Note: the PDK is modified. The flow below ran on ASAP7 with modified .lib files, in which the cells' delays, pin capacitances and power were randomly rescaled. The results are therefore not those of the original ASAP7. The other PDK files (.lef, .gds, wire RC) are unchanged.

`config.mk`:
```
export PLATFORM = asap7
export DESIGN_NAME = banked_sync_ram
export DESIGN_NICKNAME = d
export VERILOG_FILES = /design/src/rtl/banked_ram_pkg.sv /design/src/rtl/ram_bank.sv /design/src/rtl/banked_sync_ram.sv
export SDC_FILE = /design/constraint.sdc
export NUM_CORES = 2
export LEC_CHECK = 0
export ABC_AREA = 1
export BUFFER_PORTS_ARGS = -buffer_cell BUFx2_ASAP7_75t_R
export CORE_AREA = 1 1 58.9 44.7
export CORNER = WC
export DETAILED_ROUTE_END_ITERATION = 12
export DIE_AREA = 0 0 59.9 45.7
export GPL_TIMING_DRIVEN = 0
export MAX_ROUTING_LAYER = M5
export PLACE_DENSITY = 0.84
export SLEW_MARGIN = 25
export SYNTH_ARGS = -nofsm -noshare
export SYNTH_HDL_FRONTEND = slang
export SYNTH_SLANG_ARGS = --single-unit
export WC_NLDM_LIB_FILES = /design/modified/asap7sc7p5t_AO_RVT_SS_nldm_211120.lib /design/modified/asap7sc7p5t_INVBUF_RVT_SS_nldm_220122.lib /design/modified/asap7sc7p5t_OA_RVT_SS_nldm_211120.lib /design/modified/asap7sc7p5t_SIMPLE_RVT_SS_nldm_211120.lib /design/modified/asap7sc7p5t_SEQ_RVT_SS_nldm_220123.lib
```
`constraint.sdc`:
```
# times in ps, capacitances in fF
create_clock -name clk -period 2570 [get_ports clk]
set_input_delay 257 -clock clk [delete_from_list [all_inputs] [get_ports clk]]
set_output_delay 257 -clock clk [all_outputs]
set_load 1 [all_outputs]
```
`src/rtl/banked_ram_pkg.sv`:
```
// banked_ram_pkg -- shared types and helpers for banked_sync_ram.
//
// Contents:
//   ram_state_e  : controller state (CLEAR sweeps every row to zero after
//                  reset, IDLE serves requests).
//   even_parity  : even-parity bit of a word, zero-extended to PARITY_MAX_W.
//
// Optional feature macro used by the design: BANKED_RAM_PARITY_EN.
package banked_ram_pkg;

  typedef enum logic {
    CLEAR = 1'b0,
    IDLE  = 1'b1
  } ram_state_e;

  // Widest word the parity helper covers. Zero-extension leaves the XOR
  // reduction unchanged, so narrower words are simply cast up.
  localparam int PARITY_MAX_W = 64;

  function automatic logic even_parity(input logic [PARITY_MAX_W-1:0] word);
    return ^word;
  endfunction

endpackage

```
`src/rtl/ram_bank.sv`:
```
// ram_bank -- one single-port synchronous RAM bank.
//
// Parameters:
//   ROW_WIDTH  : row address width, bank holds 2**ROW_WIDTH words
//   WORD_WIDTH : stored word width (data plus optional parity bit)
//
// Ports:
//   clk    in   clock, all activity on the rising edge
//   rst    in   synchronous active-high reset (clears the read register only)
//   en     in   bank enable for this cycle
//   we     in   1 = write wdata at row, 0 = read row into rdata
//   row    in   row address
//   wdata  in   word to write
//   rdata  out  registered read word; holds its value until the next read
module ram_bank #(
  parameter int ROW_WIDTH  = 6,
  parameter int WORD_WIDTH = 8
) (
  input  logic                  clk,
  input  logic                  rst,
  input  logic                  en,
  input  logic                  we,
  input  logic [ROW_WIDTH-1:0]  row,
  input  logic [WORD_WIDTH-1:0] wdata,
  output logic [WORD_WIDTH-1:0] rdata
);

  localparam int ROWS = 1 << ROW_WIDTH;

  logic [WORD_WIDTH-1:0] mem_q [ROWS];
  logic [WORD_WIDTH-1:0] rdata_q;
  logic [WORD_WIDTH-1:0] rdata_d;

  // The read register only moves on a read, so a stalled response stays
  // stable without any extra hold logic upstream.
  always_comb begin
    rdata_d = rdata_q;
    if (en && !we) begin
      rdata_d = mem_q[row];
    end
  end

  always_ff @(posedge clk) begin
    if (en && we) begin
      mem_q[row] <= wdata;
    end
  end

  always_ff @(posedge clk) begin
    if (rst) begin
      rdata_q <= '0;
    end else begin
      rdata_q <= rdata_d;
    end
  end

  assign rdata = rdata_q;

endmodule

```
`src/rtl/banked_sync_ram.sv`:
```
// banked_sync_ram -- banked single-port RAM with valid/ready request and
// response channels, post-reset clear and optional per-word parity.
//
// Address layout: top BANK_BITS of req_addr pick the bank, the remaining
// bits pick the row. After reset the controller spends ROWS cycles writing
// zero to every row of every bank in parallel, then serves requests.
//
// Ports:
//   clk        in   clock
//   rst        in   synchronous active-high reset
//   req_valid  in   request present
//   req_ready  out  request accepted this cycle
//   req_we     in   1 = write, 0 = read
//   req_addr   in   word address
//   req_wdata  in   write data
//   rsp_valid  out  read data available (one cycle after read accept)
//   rsp_ready  in   consumer takes read data
//   rsp_rdata  out  read data
//   rsp_perr   out  parity error on returned word (qualified by rsp_valid)
//   init_done  out  post-reset clear complete
//
// Optional feature: define BANKED_RAM_PARITY_EN to store an even-parity bit
// with every word and check it on read; otherwise rsp_perr is tied low.
module banked_sync_ram
  import banked_ram_pkg::*;
#(
  parameter int ADDR_WIDTH = 8,
  parameter int DATA_WIDTH = 8,
  parameter int BANK_BITS  = 2
) (
  input  logic                  clk,
  input  logic                  rst,
  input  logic                  req_valid,
  output logic                  req_ready,
  input  logic                  req_we,
  input  logic [ADDR_WIDTH-1:0] req_addr,
  input  logic [DATA_WIDTH-1:0] req_wdata,
  output logic                  rsp_valid,
  input  logic                  rsp_ready,
  output logic [DATA_WIDTH-1:0] rsp_rdata,
  output logic                  rsp_perr,
  output logic                  init_done
);

  localparam int NUM_BANKS = 1 << BANK_BITS;
  localparam int ROW_W     = ADDR_WIDTH - BANK_BITS;
`ifdef BANKED_RAM_PARITY_EN
  localparam int WORD_W    = DATA_WIDTH + 1;
`else
  localparam int WORD_W    = DATA_WIDTH;
`endif

  ram_state_e             state_q, state_d;
  logic [ROW_W-1:0]       cnt_q, cnt_d;
  logic                   init_done_q, init_done_d;
  logic                   rsp_valid_q, rsp_valid_d;
  logic [BANK_BITS-1:0]   rsp_bank_q, rsp_bank_d;

  logic [BANK_BITS-1:0]   req_bank;
  logic [ROW_W-1:0]       req_row;
  logic [NUM_BANKS-1:0]   bank_sel;
  logic [NUM_BANKS-1:0]   bank_en;
  logic                   bank_we;
  logic [ROW_W-1:0]       bank_row;
  logic [WORD_W-1:0]      bank_wdata;
  logic [WORD_W-1:0]      bank_rdata [NUM_BANKS];
  logic [WORD_W-1:0]      rsp_word;
  logic                   clearing;
  logic                   xfer;
  logic [WORD_W-1:0]      req_word;

  assign req_bank = req_addr[ADDR_WIDTH-1 -: BANK_BITS];
  assign req_row  = req_addr[ROW_W-1:0];
  assign clearing = (state_q == CLEAR);

  // A new request is taken only when the response slot is free or being
  // drained this same cycle, giving one read per cycle under full flow.
  assign req_ready = (state_q == IDLE) && (!rsp_valid_q || rsp_ready);
  assign xfer      = req_valid && req_ready;

`ifdef BANKED_RAM_PARITY_EN
  assign req_word = {even_parity(PARITY_MAX_W'(req_wdata)), req_wdata};
`else
  assign req_word = req_wdata;
`endif

  // One-hot bank decode.
  always_comb begin
    bank_sel = '0;
    for (int b = 0; b < NUM_BANKS; b++) begin
      bank_sel[b] = (req_bank == BANK_BITS'(b));
    end
  end

  // Bank port steering: during CLEAR every bank writes zero at the sweep
  // row (zero data has zero even parity, so an all-zero word is
  // consistent); afterwards only the addressed bank is enabled.
  always_comb begin
    bank_en    = '0;
    bank_we    = req_we;
    bank_row   = req_row;
    bank_wdata = req_word;
    if (clearing) begin
      bank_en    = '1;
      bank_we    = 1'b1;
      bank_row   = cnt_q;
      bank_wdata = '0;
    end else if (xfer) begin
      bank_en = bank_sel;
    end
  end

  // Controller next state.
  always_comb begin
    state_d     = state_q;
    cnt_d       = cnt_q;
    init_done_d = (state_q == IDLE);
    rsp_valid_d = rsp_valid_q;
    rsp_bank_d  = rsp_bank_q;

    case (state_q)
      CLEAR: begin
        cnt_d = cnt_q + 1'b1;
        if (&cnt_q) begin
          state_d = IDLE;
        end
      end
      IDLE: begin
        if (xfer && !req_we) begin
          rsp_valid_d = 1'b1;
          rsp_bank_d  = req_bank;
        end else if (rsp_ready) begin
          rsp_valid_d = 1'b0;
        end
      end
      default: state_d = CLEAR;
    endcase
  end

  always_ff @(posedge clk) begin
    if (rst) begin
      state_q     <= CLEAR;
      cnt_q       <= '0;
      init_done_q <= 1'b0;
      rsp_valid_q <= 1'b0;
      rsp_bank_q  <= '0;
    end else begin
      state_q     <= state_d;
      cnt_q       <= cnt_d;
      init_done_q <= init_done_d;
      rsp_valid_q <= rsp_valid_d;
      rsp_bank_q  <= rsp_bank_d;
    end
  end

  for (genvar g = 0; g < NUM_BANKS; g++) begin : g_bank
    ram_bank #(
      .ROW_WIDTH  (ROW_W),
      .WORD_WIDTH (WORD_W)
    ) u_bank (
      .clk   (clk),
      .rst   (rst),
      .en    (bank_en[g]),
      .we    (bank_we),
      .row   (bank_row),
      .wdata (bank_wdata),
      .rdata (bank_rdata[g])
    );
  end

  // The bank read registers hold their last read, so the mux select only
  // needs to remember which bank served the outstanding read.
  assign rsp_word  = bank_rdata[rsp_bank_q];
  assign rsp_rdata = rsp_word[DATA_WIDTH-1:0];
  assign rsp_valid = rsp_valid_q;
  assign init_done = init_done_q;

`ifdef BANKED_RAM_PARITY_EN
  assign rsp_perr = rsp_word[DATA_WIDTH] ^ even_parity(PARITY_MAX_W'(rsp_word[DATA_WIDTH-1:0]));
`else
  assign rsp_perr = 1'b0;
`endif

endmodule

```
`asap7_excerpts/config.mk`:
```
# From asap7/config.mk (excerpt)
# The design's config.mk overrides what is set with ?=.
export DONT_USE_CELLS          = *x1p*_ASAP7* *xp*_ASAP7*
export DONT_USE_CELLS          += SDF* ICG*
export MIN_ROUTING_LAYER       ?= M2
export MIN_CLK_ROUTING_LAYER   ?= M4
export MAX_ROUTING_LAYER       ?= M7
```
`asap7_excerpts/tech.lef`:
```
# From asap7/lef/asap7_tech_1x_201209.lef (excerpt)
LAYER M1
  TYPE ROUTING ;
  DIRECTION VERTICAL ;
  PITCH 0.036 ;
  WIDTH 0.018 ;
END M1
LAYER M2
  TYPE ROUTING ;
  DIRECTION HORIZONTAL ;
  WIDTH 0.018 ;
  PITCH 0.045 0.036 ;
END M2
LAYER M3
  TYPE ROUTING ;
  DIRECTION VERTICAL ;
  PITCH 0.036 ;
  WIDTH 0.018 ;
END M3
LAYER M4
  TYPE ROUTING ;
  DIRECTION HORIZONTAL ;
  PITCH 0.048 ;
  WIDTH 0.024 ;
END M4
LAYER M5
  TYPE ROUTING ;
  DIRECTION VERTICAL ;
  PITCH 0.048 ;
  WIDTH 0.024 ;
END M5
LAYER M6
  TYPE ROUTING ;
  DIRECTION HORIZONTAL ;
  PITCH 0.064 ;
  WIDTH 0.032 ;
END M6
LAYER M7
  TYPE ROUTING ;
  DIRECTION VERTICAL ;
  PITCH 0.064 ;
  WIDTH 0.032 ;
  TYPE ROUTING ;
  DIRECTION VERTICAL ;
END M7
# From asap7/lef/asap7sc7p5t_28_R_1x_220121a.lef (excerpt)
SITE asap7sc7p5t
  CLASS CORE ;
  SIZE 0.054 BY 0.270 ;
END asap7sc7p5t
```
`asap7_excerpts/setRC.tcl`:
```
# From asap7/setRC.tcl (excerpt)
# Resistance in kohm and capacitance in fF, per um of wire. Final timing uses extracted values instead.
set_layer_rc -layer M2 -resistance 4.62311E-02 -capacitance 1.84542E-01
set_layer_rc -layer M3 -resistance 3.63251E-02 -capacitance 1.53955E-01
set_layer_rc -layer M4 -resistance 2.03083E-02 -capacitance 1.89434E-01
set_layer_rc -layer M5 -resistance 1.93005E-02 -capacitance 1.71593E-01
set_layer_rc -layer M6 -resistance 1.18619E-02 -capacitance 1.76146E-01
set_layer_rc -layer M7 -resistance 1.25311E-02 -capacitance 1.47030E-01
set_wire_rc -signal -resistance 3.23151E-02 -capacitance 1.73323E-01
set_wire_rc -clock -resistance 5.13971E-02 -capacitance 1.44549E-01
```
`asap7_excerpts/modified/cells.lib`:
```
/* modified .lib: these are not the original PDK's values */
/* An excerpt, not the whole library; the values are the modified ones that the flow read. It holds,
   for a selection of cell families, the type with the most total area after synthesis. Some cells
   of the worst setup path after synthesis are included. Delay tables are given for some arcs of
   that path, cut to the rows and columns near its slews and loads. Of an arc's conditions, only
   those that set its delay on the path are kept. Further tables are examples, with their first few
   index points only. All files have the units and conditions of the first. Everything else is left
   out. */
/* /design/modified/asap7sc7p5t_AO_RVT_SS_nldm_211120.lib (modified) */
library (asap7sc7p5t_AO_RVT_SS_nldm_211120) {
  delay_model : table_lookup;
  capacitive_load_unit (1,ff);
  leakage_power_unit : "1pW";
  time_unit : "1ps";
  voltage_unit : "1V";
  nom_voltage : 0.63;
  lu_table_template (delay_template_7x7_x1) {
    variable_1 : input_net_transition;
    variable_2 : total_output_net_capacitance;
  }
  cell (AO21x1_ASAP7_75t_R) {
    area : 0.08748;
    leakage_power () {
      value : 1069.03;
    }
    pin (Y) {
      direction : output;
      function : "(A1 * A2) + (B)";
      timing () {
        related_pin : "A2";
        timing_sense : positive_unate;
        timing_type : combinational;
        cell_fall (delay_template_7x7_x1) {
          index_1 ("40, 80");
          index_2 ("0.72, 1.44, 2.88");
          values ( \
            "65.3687, 73.0431, 86.5183", \
            "78.7054, 86.9987, 101.011" \
          );
        }
      }
    }
    pin (A1) {
      direction : input;
      capacitance : 0.601972;
    }
    pin (A2) {
      direction : input;
      capacitance : 0.618055;
    }
    pin (B) {
      direction : input;
      capacitance : 0.619095;
    }
  }
}
/* /design/modified/asap7sc7p5t_INVBUF_RVT_SS_nldm_220122.lib (modified) */
library (asap7sc7p5t_INVBUF_RVT_SS_nldm_211120) {
  lu_table_template (delay_template_7x7_x1) {
    variable_1 : input_net_transition;
    variable_2 : total_output_net_capacitance;
  }
  cell (BUFx2_ASAP7_75t_R) {
    area : 0.0729;
    leakage_power () {
      value : 1338.99;
    }
    pin (Y) {
      direction : output;
      function : "A";
    }
    pin (A) {
      direction : input;
      capacitance : 0.49637;
    }
  }
  cell (BUFx3_ASAP7_75t_R) {
    area : 0.08748;
    pin (Y) {
      direction : output;
      function : "A";
      timing () {
        related_pin : "A";
        timing_sense : positive_unate;
        timing_type : combinational;
        cell_fall (delay_template_7x7_x1) {
          index_1 ("40, 80");
          index_2 ("5.76, 11.52, 23.04");
          values ( \
            "83.8632, 102.057, 136.309", \
            "104.185, 122.785, 157.237" \
          );
        }
      }
    }
    pin (A) {
      direction : input;
      capacitance : 0.575953;
    }
  }
  cell (INVx1_ASAP7_75t_R) {
    area : 0.04374;
    leakage_power () {
      value : 678.872;
    }
    pin (Y) {
      direction : output;
      function : "!A";
    }
    pin (A) {
      direction : input;
      capacitance : 0.549828;
    }
  }
  cell (INVx2_ASAP7_75t_R) {
    area : 0.05832;
    pin (Y) {
      direction : output;
      function : "!A";
      timing () {
        related_pin : "A";
        timing_sense : negative_unate;
        timing_type : combinational;
        cell_fall (delay_template_7x7_x1) {
          index_1 ("20, 40, 80");
          index_2 ("2.88, 5.76");
          values ( \
            "20.9949, 29.764", \
            "28.5407, 39.3876", \
            "39.0386, 54.1331" \
          );
        }
      }
    }
    pin (A) {
      direction : input;
      capacitance : 1.05389;
    }
  }
}
/* /design/modified/asap7sc7p5t_OA_RVT_SS_nldm_211120.lib (modified) */
library (asap7sc7p5t_OA_RVT_SS_nldm_211120) {
  lu_table_template (delay_template_7x7_x1) {
    variable_1 : input_net_transition;
    variable_2 : total_output_net_capacitance;
  }
  power_lut_template (power_template_7x7_x1) {
    variable_1 : input_transition_time;
    variable_2 : total_output_net_capacitance;
  }
  cell (OAI21x1_ASAP7_75t_R) {
    area : 0.11664;
    leakage_power () {
      value : 1317.35;
    }
    pin (Y) {
      direction : output;
      function : "(!A1 * !A2) + (!B)";
      timing () {
        related_pin : "B";
        timing_sense : negative_unate;
        timing_type : combinational;
        when : "(!A1 * A2)";
        cell_rise (delay_template_7x7_x1) {
          index_1 ("20, 40");
          index_2 ("0.72, 1.44, 2.88");
          values ( \
            "14.3084, 17.5474, 22.7906", \
            "18.8876, 23.4112, 30.4137" \
          );
        }
      }
      internal_power () {
        related_pin : "B";
        when : "(!A1 * A2)";
        rise_power (power_template_7x7_x1) {
          index_1 ("5, 10");
          index_2 ("0.72, 1.44");
          values ( \
            "0.153585, 0.155506", \
            "0.150855, 0.152772" \
          );
        }
      }
    }
    pin (A1) {
      direction : input;
      capacitance : 0.956263;
    }
    pin (A2) {
      direction : input;
      capacitance : 0.813161;
    }
    pin (B) {
      direction : input;
      capacitance : 1.08583;
    }
  }
}
/* /design/modified/asap7sc7p5t_SIMPLE_RVT_SS_nldm_211120.lib (modified) */
library (asap7sc7p5t_SIMPLE_RVT_SS_nldm_211120) {
  lu_table_template (delay_template_7x7_x1) {
    variable_1 : input_net_transition;
    variable_2 : total_output_net_capacitance;
  }
  power_lut_template (power_template_7x7_x1) {
    variable_1 : input_transition_time;
    variable_2 : total_output_net_capacitance;
  }
  cell (AND3x1_ASAP7_75t_R) {
    area : 0.08748;
    leakage_power () {
      value : 874.524;
    }
    pin (Y) {
      direction : output;
      function : "(A * B * C)";
      timing () {
        related_pin : "A";
        timing_sense : positive_unate;
        timing_type : combinational;
        cell_rise (delay_template_7x7_x1) {
          index_1 ("5, 10");
          index_2 ("0.72, 1.44, 2.88");
          values ( \
            "49.1918, 58.1405, 73.6651", \
            "51.0486, 59.9445, 75.5136" \
          );
        }
      }
    }
    pin (A) {
      direction : input;
      capacitance : 0.477341;
    }
    pin (B) {
      direction : input;
      capacitance : 0.444686;
    }
    pin (C) {
      direction : input;
      capacitance : 0.443998;
    }
  }
  cell (NAND2x1_ASAP7_75t_R) {
    area : 0.08748;
    leakage_power () {
      value : 571.144;
    }
    pin (Y) {
      direction : output;
      function : "(!A) + (!B)";
      timing () {
        related_pin : "A";
        timing_sense : negative_unate;
        timing_type : combinational;
        cell_fall (delay_template_7x7_x1) {
          index_1 ("5, 10");
          index_2 ("1.44, 2.88");
          values ( \
            "16.459, 24.1201", \
            "18.4629, 26.1557" \
          );
        }
      }
      internal_power () {
        related_pin : "B";
        rise_power (power_template_7x7_x1) {
          index_1 ("5, 10, 20");
          index_2 ("0.72, 1.44, 2.88");
          values ( \
            "0.0882554, 0.0910159, 0.093024", \
            "0.0846307, 0.0880872, 0.0904812", \
            "0.0818161, 0.0836806, 0.0871707" \
          );
        }
      }
    }
    pin (A) {
      direction : input;
      capacitance : 0.804662;
    }
    pin (B) {
      direction : input;
      capacitance : 0.804266;
    }
  }
  cell (NOR2x2_ASAP7_75t_R) {
    area : 0.1458;
    leakage_power () {
      value : 1433.68;
    }
    pin (Y) {
      direction : output;
      function : "(!A * !B)";
      timing () {
        related_pin : "A";
        timing_sense : negative_unate;
        timing_type : combinational;
        cell_fall (delay_template_7x7_x1) {
          index_1 ("80, 160");
          index_2 ("5.76, 11.52");
          values ( \
            "84.3884, 112.623", \
            "117.462, 155.254" \
          );
        }
      }
    }
    pin (A) {
      direction : input;
      capacitance : 1.91874;
    }
    pin (B) {
      direction : input;
      capacitance : 2.04285;
    }
  }
  cell (OR3x1_ASAP7_75t_R) {
    area : 0.08748;
    leakage_power () {
      value : 709.027;
    }
    pin (Y) {
      direction : output;
      function : "(A) + (B) + (C)";
      timing () {
        related_pin : "A";
        timing_sense : positive_unate;
        timing_type : combinational;
        cell_rise (delay_template_7x7_x1) {
          index_1 ("5, 10");
          index_2 ("0.72, 1.44");
          values ( \
            "32.3413, 40.5345", \
            "35.2733, 43.5068" \
          );
        }
      }
    }
    pin (A) {
      direction : input;
      capacitance : 0.483278;
    }
    pin (B) {
      direction : input;
      capacitance : 0.449595;
    }
    pin (C) {
      direction : input;
      capacitance : 0.450053;
    }
  }
  cell (TIELOx1_ASAP7_75t_R) {
    area : 0.04374;
    leakage_power () {
      value : 1.3943;
    }
    pin (L) {
      direction : output;
      function : "0";
    }
  }
}
/* /design/modified/asap7sc7p5t_SEQ_RVT_SS_nldm_220123.lib (modified) */
library (asap7sc7p5t_SEQ_RVT_SS_nldm_220123) {
  lu_table_template (delay_template_7x7) {
    variable_1 : input_net_transition;
    variable_2 : total_output_net_capacitance;
  }
  power_lut_template (passive_power_template_7x1) {
    variable_1 : input_transition_time;
  }
  cell (DFFHQNx1_ASAP7_75t_R) {
    area : 0.2916;
    leakage_power () {
      value : 1542.64;
    }
    pin (QN) {
      direction : output;
      function : "IQN";
      timing () {
        related_pin : "CLK";
        timing_sense : non_unate;
        timing_type : rising_edge;
        cell_rise (delay_template_7x7) {
          index_1 ("5, 10");
          index_2 ("0.72, 1.44, 2.88");
          values ( \
            "112.296, 124.752, 145.146", \
            "115.242, 127.688, 148.093" \
          );
        }
      }
    }
    pin (CLK) {
      direction : input;
      capacitance : 0.35731;
      internal_power () {
        when : "(!D * !QN)";
        fall_power (passive_power_template_7x1) {
          index_1 ("5, 10, 20");
          values ( \
            "0.38812, 0.386311, 0.382788" \
          );
        }
      }
    }
    pin (D) {
      direction : input;
      capacitance : 0.419781;
    }
    ff (IQN,IQNN) {
      clocked_on : "CLK";
      next_state : "!D";
    }
  }
}
```
Results with the modified .lib:
# Cells and area after synthesis, for the excerpt's cell types
# cell_type n area_um2
set synth_cells_by_type {}
lappend synth_cells_by_type {DFFHQNx1 2091 609.736}
lappend synth_cells_by_type {OAI21x1 2371 276.553}
lappend synth_cells_by_type {NAND2x1 2801 245.031}
lappend synth_cells_by_type {AO21x1 2086 182.483}
lappend synth_cells_by_type {BUFx2 881 64.225}
lappend synth_cells_by_type {BUFx3 173 15.134}
lappend synth_cells_by_type {INVx1 233 10.191}
lappend synth_cells_by_type {NOR2x2 64 9.331}
lappend synth_cells_by_type {INVx2 14 0.816}
lappend synth_cells_by_type {AND3x1 4 0.350}
lappend synth_cells_by_type {OR3x1 2 0.175}
lappend synth_cells_by_type {TIELOx1 1 0.044}
lappend synth_cells_by_type {{types not in the excerpt (15)} 1327 210.987}
lappend synth_cells_by_type {total 12048 1625.058}

# Slew, load and delay along the worst setup path after synthesis
# Ideal clock, no wire load.
dict set report synth_path_start {
  path_kind {input port to flip-flop}
  port_arrival_ps 257.0
}
# cell_type arc edge_in_out input_transition_ps load_fF cell_delay_ps
set synth_path_arcs {}
lappend synth_path_arcs {NAND2x1 {A -> Y} {rise -> fall} 0.0 2.16 18.3}
lappend synth_path_arcs {NAND2x2 {B -> Y} {fall -> rise} 44.9 2.70 36.3}
lappend synth_path_arcs {INVx2 {A -> Y} {rise -> fall} 50.9 4.55 38.3}
lappend synth_path_arcs {BUFx3 {A -> Y} {fall -> fall} 41.6 7.99 91.7}
lappend synth_path_arcs {NAND2x2 {A -> Y} {fall -> rise} 61.7 14.91 96.3}
lappend synth_path_arcs {NOR2x2 {A -> Y} {rise -> fall} 146.7 5.99 113.4}
lappend synth_path_arcs {BUFx2 {A -> Y} {fall -> fall} 118.3 6.18 132.3}
lappend synth_path_arcs {AO21x1 {A2 -> Y} {fall -> fall} 74.3 1.09 81.0}
lappend synth_path_arcs {OAI21x1 {B -> Y} {fall -> rise} 34.9 0.42 16.0}
dict set report synth_path_end {
  arrival_ps 880.6
  required_time_ps 2521.3
  slack_ps 1640.7
}

Results with the modified .lib:
==> flow_summary.json <==
{
  "status": "finished, final reports clean",
  "insertion_delay_ps": 322,
  "power-per-cell-area_mw_per_mm2": 785,
  "r2r_setup_slack_ps": 1169,
  "place_inst": 12838,
  "synth_cells": 12048,
  "fp.dieW_um": 59.9,
  "p_leak_nw": 13100,
  "drive_above_1_share_pct": 13.8,
  "finalSetupViolCount": 0,
  "finalWeightedCongestion": 0.932,
  "synth_cell_types": 27,
  "wl_per_cell_um": 5.11,
  "arrival_ps": 1154,
  "rr_startpoint": "init_done_d",
  "cts_tree": "done",
  "htreeDepth": 3,
  "hold_class": "primary input to flop",
  "busiest_layer": "M2",
  "portBuffers": 30,
  "hold_violations": 0,
  "cts.clk_slew.worst_paths_ps": 43,
  "hold_end": "rsp_valid",
  "syn-num-nets": 12069,
  "die_area_mm2": 0.00274,
  "synthAdderAreaFrac_pct": 0,
  "dieHeight_um": 45.7,
  "dr.first_iter.drc_count": 4526,
  "synthTopCellsByArea": "DFFHQNx1 (38%), OAI21x1 (17%), NAND2x1 (15%)",
  "root_buffer": "BUFx16f",
  "fin_cells": 13090,
  "antenna_cells": 0,
  "synth_compound_area_share_pct": 28.3,
  "slew_violations": 0,
  "gr-usage-all-layers_pct": 36.1,
  "num_vias": 138129,
  "endpoint_kind": "output port",
  "critPathLaunchType": "flop",
  "tightest_slew_ps": 281,
  "cts_made_buffers": 102,
  "hold_ws_ps": 27.4,
  "grt_util_m2_pct": 56.0,
  "max-cap-violations": 0,
  "worstSetupPathType": "flop to output port",
  "syn2layout_area_growth_pct": 7.77,
  "cp_max_fo": 10,
  "grt_use_m3_pct": 48.2,
  "drtPass1Iterations": 8,
  "fin_crit_sh_pct": 54.9,
  "drt-vias-per-instance": 10.6,
  "power_mw": 1.37,
  "maxSlewHeadroom_pct": 12.2,
  "start_util_pct": 64.6,
  "rsz0062_at_grt": "false",
  "synth-seq-cells": 2091,
  "reg2reg_depth": 14,
  "routed_wl_um": 66900,
  "grt_pass1_wl_um": 85900,
  "tns_ps": 0,
  "core_mm2": 0.00251,
  "fmax_ghz": 0.709,
  "ios": 33,
  "ant_nets": 0,
  "cts_num_sinks": 2091,
  "cts_buffer_depth": 3,
  "ir_worst_vdd_mv": 0.750,
  "cts_setup_buffers": 0,
  "synth_xor_area_share_pct": 0,
  "rows": 161,
  "fin_util_pct": 69.7,
  "grt_pass1_vias": 106660,
  "yosysTopAreaCell": "DFFHQNx1",
  "synth_top_area_share_pct": 37.5,
  "synth_warnings": 1,
  "hold_start": "rsp_ready",
  "min_period_ps": 1411,
  "grt_overflow": 0,
  "timing.rr.end": "g_bank[0].u_bank.rdata[2]",
  "grt_max_degree": 29,
  "syn_area_per_cell_um2": 0.135,
  "drcViolationCount": 0,
  "synth_area_mm2": 0.00163,
  "nets": 12544,
  "finClkSkew_ps": 33.2,
  "synthSimpleGateAreaFrac_pct": 28.4,
  "synth_comb_area_leader": "simple AND/OR/NAND/NOR gates",
  "dp_hpwl_um": 52200,
  "required_ps": 2313,
  "gr-usage-m4_pct": 24.1,
  "min_path_cells": 3,
  "yosysSeqAreaShare_pct": 37.5
}
==> critical path, cell delays in order (launching register included) <==
cell and delay (ps):
DFFHQNx1 159, BUFx2 123, INVx1 95, BUFx2 144, AO21x1 88, AO21x1 69, NAND2x1 61, BUFx2 88
==> how the worst max path moves through the flow <==
| stage | start | cells past startpoint | end | slack (ps) |
|---|---|---|---|---|
| 3_5_place_dp | req_addr[0] | 17 | g_bank[0].u_bank.rdata[7] | 1242 |
| 6_report | rsp_bank_q[0] | 7 | rsp_rdata[6] | 1159 |
| 2_1_floorplan | req_addr[0] | 9 | g_bank[2].u_bank.mem_q[6][0] | 1641 |
| 5_1_grt | rsp_bank_q[0] | 7 | rsp_rdata[6] | 1165 |
| 4_1_cts | rsp_bank_q[0] | 7 | rsp_rdata[6] | 1170 |
| 3_3_place_gp | rsp_ready | 12 | g_bank[0].u_bank.mem_q[19][7] | 1186 |
==> synthesized netlist by cell type <==
master	n
AO21x1	2086
AOI21x1	1
BUFx3	173
INVx1	233
OR5x1	1
BUFx4f	1
AND2x2	1
BUFx4	7
TIELOx1	1
OR4x1	1
NAND2x2	16
INVx2	14
OA211x2	1
INVx3	1
OA31x2	4
NAND2x1	2801
NOR2x1	6
OR3x1	2
DFFHQNx1	2091
OA21x2	3
NOR2x2	64
AND3x1	4
BUFx6f	2
BUFx2	881
BUFx5	9
NAND3x1	1273
OAI21x1	2371
==> cell type report <==
class / count / area (µm²)
buffer: 1073 / 85.2
clock buffer: 137 / 53.4
clock inverter: 49 / 6.25
fill: 11793 / 763
inverter: 248 / 11.1
multi-input combinational: 8635 / 923
sequential: 2091 / 610
tap: 485 / 14.1
tie: 1 / 0.0437
timing repair buffer: 371 / 48.7
==> repair_timing <==
item / CTS / global route
endpoints found under the hold margin: 2 / 0
resized for setup: 0 / 0
hold buffers: 1 / 0
==> layout by cell type (no fill, tap or decap), drive strengths merged <==
| cell | n |
|---|---|
| AND2 | 1 |
| AND3 | 4 |
| AO21 | 2086 |
| AOI21 | 1 |
| BUF | 1581 |
| CKINVDC | 9 |
| DFFHQN | 2091 |
| INV | 288 |
| NAND2 | 2817 |
| NAND3 | 1273 |
| NOR2 | 70 |
| OA21 | 3 |
| OA211 | 1 |
| OA31 | 4 |
| OAI21 | 2371 |
| OR3 | 2 |
| OR4 | 1 |
| OR5 | 1 |
| TIELO | 1 |
==> through the flow <==
| step | instance area [µm²] | worst slack [ps] |
|---|---|---|
| 2_1_floorplan | 1630 | 1641 |
| 3_3_place_gp | 1640 | 1186 |
| 3_5_place_dp | 1680 | 1242 |
| 4_1_cts | 1740 | 1170 |
| 5_1_grt | 1750 | 1165 |
| 6_report | 1750 | 1159 |
==> routing by layer <==
layer  vias up  routed length [µm]
M6           0                   0
M1       41606                   -
M5           0                4870
M2       72234               16400
M4        4230               18800
M7           -                   0
M3       20059               26800
==> sequential cells by signal, summed over array words and instances, names as in the netlist <==
register	cells
rsp_valid	1
init_done	1
g_bank.u_bank.mem_q	2048
rsp_bank_q	2
g_bank.u_bank.rdata	32
cnt_q	6
init_done_d	1
==> power by group <==
part	leakage, nW	switching (mW)	total, mW	internal (mW)
clock	921	0.254	0.487	0.232
combinational	8930	0.138	0.192	0.0445
sequential	3290	0.0151	0.695	0.677
total	13100	0.407	1.37	0.953
==> kinds of logic (layout without fill, tap and decap cells) <==
logic type | Yosys count | count (layout)
flip-flops | 2091 | 2091
other | 1 | 1
AO/OA/AOI/OAI | 4466 | 4466
buffers and inverters | 1321 | 1878
AND/OR/NAND/NOR | 4169 | 4169
No activity file was read; power rests on OpenSTA's default activity.
